$ cat config.mk
export PLATFORM = ihp-sg13g2
export DESIGN_NAME = vga_frame_scheduler
export DESIGN_NICKNAME = d
export VERILOG_FILES = /design/src/rtl/vga_frame_scheduler.sv
export SDC_FILE = /design/constraint.sdc
export NUM_CORES = 1
export LEC_CHECK = 0
export ABC_AREA = 1
export BUFFER_PORTS_ARGS = -buffer_cell sg13g2_buf_2
export CAP_MARGIN = 20
export CORE_MARGIN = 30
export CORE_UTILIZATION = 54
export DETAILED_ROUTE_END_ITERATION = 10
export GPL_ROUTABILITY_DRIVEN = 0
export PLACE_DENSITY = 0.86
export SYNTH_ARGS = -nofsm -noshare
export SYNTH_HDL_FRONTEND = slang
export SYNTH_SLANG_ARGS = --single-unit
export TNS_END_PERCENT = 100
$ cat constraint.sdc
create_clock -name clk -period 1.1 [get_ports clk]
set_input_delay 0.165 -clock clk [delete_from_list [all_inputs] [get_ports clk]]
set_output_delay 0.165 -clock clk [all_outputs]
set_load 0.02 [all_outputs]
$ cat src/rtl/vga_frame_scheduler.sv
// vga_frame_scheduler: VGA pixel/line counters plus a once-per-frame
// update window granted to game logic during vertical blanking.
// Ports: clk, reset (sync, active-high), ce (pixel enable),
//   HCount/VCount (counters), active (visible area), frame_tick (last
//   pixel of frame), upd_req/upd_done (update handshake in),
//   upd_grant (window owned), upd_overrun (grant revoked at frame end).
module vga_frame_scheduler #(
    parameter int H_TOTAL  = 800,
    parameter int V_TOTAL  = 525,
    parameter int H_ACTIVE = 640,
    parameter int V_ACTIVE = 480
) (
    input  logic        clk,
    input  logic        reset,
    input  logic        ce,
    output logic [10:0] HCount,
    output logic [10:0] VCount,
    output logic        active,
    output logic        frame_tick,
    input  logic        upd_req,
    input  logic        upd_done,
    output logic        upd_grant,
    output logic        upd_overrun
);

    localparam logic [10:0] H_LAST = 11'(H_TOTAL - 1);
    localparam logic [10:0] V_LAST = 11'(V_TOTAL - 1);
    localparam logic [10:0] H_ACT  = 11'(H_ACTIVE);
    localparam logic [10:0] V_ACT  = 11'(V_ACTIVE);

    typedef enum logic [1:0] {
        IDLE,
        WAIT_BLANK,
        GRANT,
        DONE
    } state_t;

    logic [10:0] r_hcount;
    logic [10:0] r_vcount;
    state_t      r_state;
    state_t      w_next_state;
    logic        r_overrun;
    logic        w_h_last;
    logic        w_v_last;
    logic        w_vblank;
    logic        w_frame_tick;
    logic        w_revoke;

    assign w_h_last     = (r_hcount == H_LAST);
    assign w_v_last     = (r_vcount == V_LAST);
    assign w_vblank     = (r_vcount >= V_ACT);
    assign w_frame_tick = ce & w_h_last & w_v_last;

    always_ff @(posedge clk) begin
        if (reset) begin
            r_hcount <= '0;
            r_vcount <= '0;
        end else if (ce) begin
            if (w_h_last) begin
                r_hcount <= '0;
                r_vcount <= w_v_last ? '0 : r_vcount + 11'd1;
            end else begin
                r_hcount <= r_hcount + 11'd1;
            end
        end
    end

    always_comb begin
        w_next_state = r_state;
        w_revoke     = 1'b0;
        unique case (r_state)
            IDLE: begin
                if (upd_req) w_next_state = WAIT_BLANK;
            end
            WAIT_BLANK: begin
                // On the frame tick the counters are about to wrap out
                // of blanking, so a grant there would be zero-length.
                if (w_vblank && !w_frame_tick) w_next_state = GRANT;
            end
            GRANT: begin
                if (upd_done) begin
                    w_next_state = DONE;
                end else if (w_frame_tick) begin
                    w_next_state = IDLE;
                    w_revoke     = 1'b1;
                end
            end
            DONE: begin
                // Parking here until the frame ends caps grants at one.
                if (w_frame_tick) w_next_state = IDLE;
            end
            default: w_next_state = IDLE;
        endcase
    end

    always_ff @(posedge clk) begin
        if (reset) begin
            r_state   <= IDLE;
            r_overrun <= 1'b0;
        end else begin
            r_state   <= w_next_state;
            r_overrun <= w_revoke;
        end
    end

    assign HCount      = r_hcount;
    assign VCount      = r_vcount;
    assign active      = (r_hcount < H_ACT) && (r_vcount < V_ACT);
    assign frame_tick  = w_frame_tick;
    assign upd_grant   = (r_state == GRANT);
    assign upd_overrun = r_overrun;

endmodule

==> metrics.md <==
| Metric | Value |
|---|---|
| Status | finished with violations |
| Violated checks | negative setup slack |
| Final worst slack | -0.176 ns |
| Sequential element share of the synthesized area | between 50 and 60% |
| CTS Buf Count | 5 |
| DRT Pass-1 Iters | 4 |
| Synth Warn # | 1 |
| Vias per cell | ~5.4 |
| Ant. Diodes | 0 |
| FF+latch area | roughly 1200 µm² |
| Leak pwr | 79.7 nW |
| Vias in the first global route | around 1,300 |
| Tapcell count | 0 |
| Worst Path Required | ~1.2 ns |
| Slowest CP cell | dfrbpq_2 |
| Starting DRT DRC Count | between 150 and 200 |
| Max Clk Rate | ~0.78 GHz |
| CP Cell Sequence | nand2_2 > nor2b_2 > nand2b_2 > buf_1 > buf_2 > nor2b_2 > nand2_2 > nor2b_2 > nand2_2 > nor2_2 > buf_1 > nor3_2 |
| Critical R2R Launch | HCount[0]$_SDFFE_PP0P_ |
| Worst path bufs/invs | 3 |
| DRC Markers | 0 |
| Reg-to-reg slack, setup | -0.18 ns |
| First-pass GRT wire length | between 8000 and 9000 µm |
| Final Hold Viols | 0 |
| Synthesized area | 2340 µm² |
| Post-synthesis simple-gate area fraction | a little under two fifths |
| Top cell family by delay on the critical path | simple AND/OR/NAND/NOR gates |
| Area Overhead vs Synth | 39.3% |
| Die height | 126 µm |
| CP Depth | 12 |
| Xor/xnor share of the synthesized area | less than 1% |
| Number of synthesized register bits | 25 |
| Num rows | 17 |
| Fin Clk Skew | 0.00355 ns |
| GR Overflow Total | 0 |
| DRT Wirelength | around 5900 µm |
| CP Capture Type | flip-flop |
| PwrDens | 499 nW/µm² |
| TritonCTS clock tree | done |
| Metal4 wire length | roughly 280 µm |
| CP Class | flip-flop to flip-flop |
| Metal3 routed WL | between 2000 and 2500 µm |
| Starting density of the core | a little under three fifths |
| Post-route cell area | 3270 µm² |
| Die Width | between 100 and 150 µm |
| Most instantiated cells after synthesis | nor3_1, dfrbpq_1, nor2_1 |
| Max FO, Critical Path | 4 |
| Clock latency on the worst-skew pair | between 0.2 and 0.25 ns |
| Post-synthesis compound-gate area fraction | roughly 3.9% |
| Total power | between 1.5 and 2 mW |
| Pin count of the biggest net entering global routing | 8 |
| Syn Area/Cell | around 15 µm² |
| Filler cells | 171 |
| Multi-input logic area | 1110 µm² |
| Core Area | roughly 4200 µm² |
| Main synth FF type | dfrbpq_1 |
| Synth Instances | 161 |
| Total die area | between 15,000 and 20,000 µm² |
| Mux contribution to synthesized area | 0% |
| Critical path launch point type | flip-flop |
| CTS Root Cell | buf_2 |
| MaxCap Viol Count | 0 |
| Main area contributors after synthesis | dfrbpq_1, nor3_1, nor2_1, nand2_1, inv_1 |
| Slowest stage delay, CP | 0.23 ns |
| Post-route minimum period | between 1 and 1.5 ns |
| Clock sink count | 25 |
| Reg2reg end | HCount[9]$_SDFFE_PP0P_ |
| Rel. slew slack | 92.5% |
| Post-DP Area | 2860 µm² |
| ANT nets after route | 0 |
| Fraction of layout cells with a size suffix above 1 | about 40% |
| Part of the cycle the worst path needs | 116% |
| Top-area cell type share of the netlist area | between 50 and 60% |
| Cells on worst reg2reg path | 12 |
| Hold crit path type | primary input to flip-flop |
| Hold depth | 2 |
| Synth area leader | dfrbpq_1 |
| Top-count cell post-synth | nor3_1 |
| Max-fanout violation count | 0 |
| Synth unique cells | 22 |
| Initial antenna violation count | 0 |
| Via count | ~1,400 |
| Slew Limit Fails | 0 |
| Hold Path Origin | reset |
| Final setup violating endpoints | 21 |
| H-tree depth | 2 |
| I/O pin count | 31 |
| Critical Path AT | about 1.4 ns |
| Wl on Metal2 | about 3400 µm |
| All-Layer GR Usage | about 4.7% |
| Port buffer count | 30 |
| Final net count | 256 |
| Main combinational cell family by area after synthesis | simple AND/OR/NAND/NOR gates |
| WL/cell | 23.4 µm |
| Worst Tran Pin Value | roughly 0.19 ns |
| Unrepaired setup endpoints after global routing | true |
| HPWL after detailed placement | 4070 µm |
| Hold endpoint | VCount[4]$_SDFFE_PP0P_ |
| Maximum root-to-sink buffer count | 2 |
| Worst vdd ir | just under 0.004 V |
| Clock transition at path regs | roughly 0.080 ns |
## kinds of logic (layout without fill, tap and decap cells)
| logic type | after synthesis | in the layout |
|---|---|---|
| buffers and inverters | 24 | 91 |
| xor gates and xnor gates | 1 | 1 |
| and+or+nand+nor | 100 | 100 |
| DFF | 25 | 25 |
| AOI/OAI and AO/OA | 10 | 10 |
| other | 1 | 25 |
## final cells by class
| class | instances | area share (%) |
|---|---|---|
| repair buffers | 60 | 16.2 |
| multi-input cells | 111 | 34.1 |
| clock buffers | 5 | 1.39 |
| clock inverters | 3 | 0.500 |
| tie cells | 25 | 5.56 |
| inverters | 23 | 4.17 |
| flip-flops and latches | 25 | 38.1 |
## worst max-delay path by stage
stage	from	endpoint	slack [ns]
after floorplan	HCount[8]$_SDFFE_PP0P_	VCount[10]$_SDFFE_PP0P_	0.01
after global placement	ce	VCount[10]$_SDFFE_PP0P_	0.03
after detailed placement	ce	VCount[10]$_SDFFE_PP0P_	-0.05
after CTS	HCount[0]$_SDFFE_PP0P_	frame_tick	-0.11
after global routing	HCount[0]$_SDFFE_PP0P_	VCount[10]$_SDFFE_PP0P_	-0.22
final	HCount[0]$_SDFFE_PP0P_	HCount[9]$_SDFFE_PP0P_	-0.18
## sequential cells by signal, summed over array words and instances (netlist names)
register     cells
r_state          2
upd_overrun      1
HCount          11
VCount          11
## worst register-to-register path: stages (launching register included)
cell and delay, ns:
dfrbpq_2 0.23, nand2_2 0.06, nor2b_2 0.07, nand2b_2 0.07, buf_1 0.08, buf_2 0.07, nor2b_2 0.08, nand2_2 0.08
nor2b_2 0.08, nand2_2 0.10, nor2_2 0.11, buf_1 0.10, nor3_2 0.04
## timing repair
action	in CTS	in global routing
setup buffers	14	8
pin swaps	4	5
gates resized for setup	18	31
hold buffers	0	0
setup endpoints to repair	9	22
## routing by layer
metal	track usage, %	share of wire (%)
Metal3	6.89	38
Metal4	0.0875	4.7
Metal2	12.4	57
Metal5	0	0
## through the flow
step	TNS, ns	std cells	setup WS (ns)	utilization (%)	hold WS (ns)
after detailed placement	-0.117	224	-0.0500	68.1	0.307
after global routing	-2.87	252	-0.219	77.9	0.0994
final	-1.54	252	-0.176	77.9	0.111
after CTS	-0.277	246	-0.109	73.8	0.102
after floorplan	0	185	0.0105	-	0.224
after global placement	0	224	0.0349	68.1	0.289
## power breakdown
part	switching, mW	internal [mW]
combinational	0.0523	0.0281
clock	0.206	0.0999
sequential	0.00793	1.23
total	0.266	1.36
## placed cells by master, fill, tap and decap left out, drive strengths merged
cell type and count:
buf 65, nand2 28, nor2 27, inv 26, nor3 26, tiehi 25
dfrbpq 25, a21oi 8, nor2b 7, nand2b 4, nand4 2, o21ai 2
and3 2, nand3 2, or2 1, xnor2 1, and2 1
(Power assumes the default switching activity.)
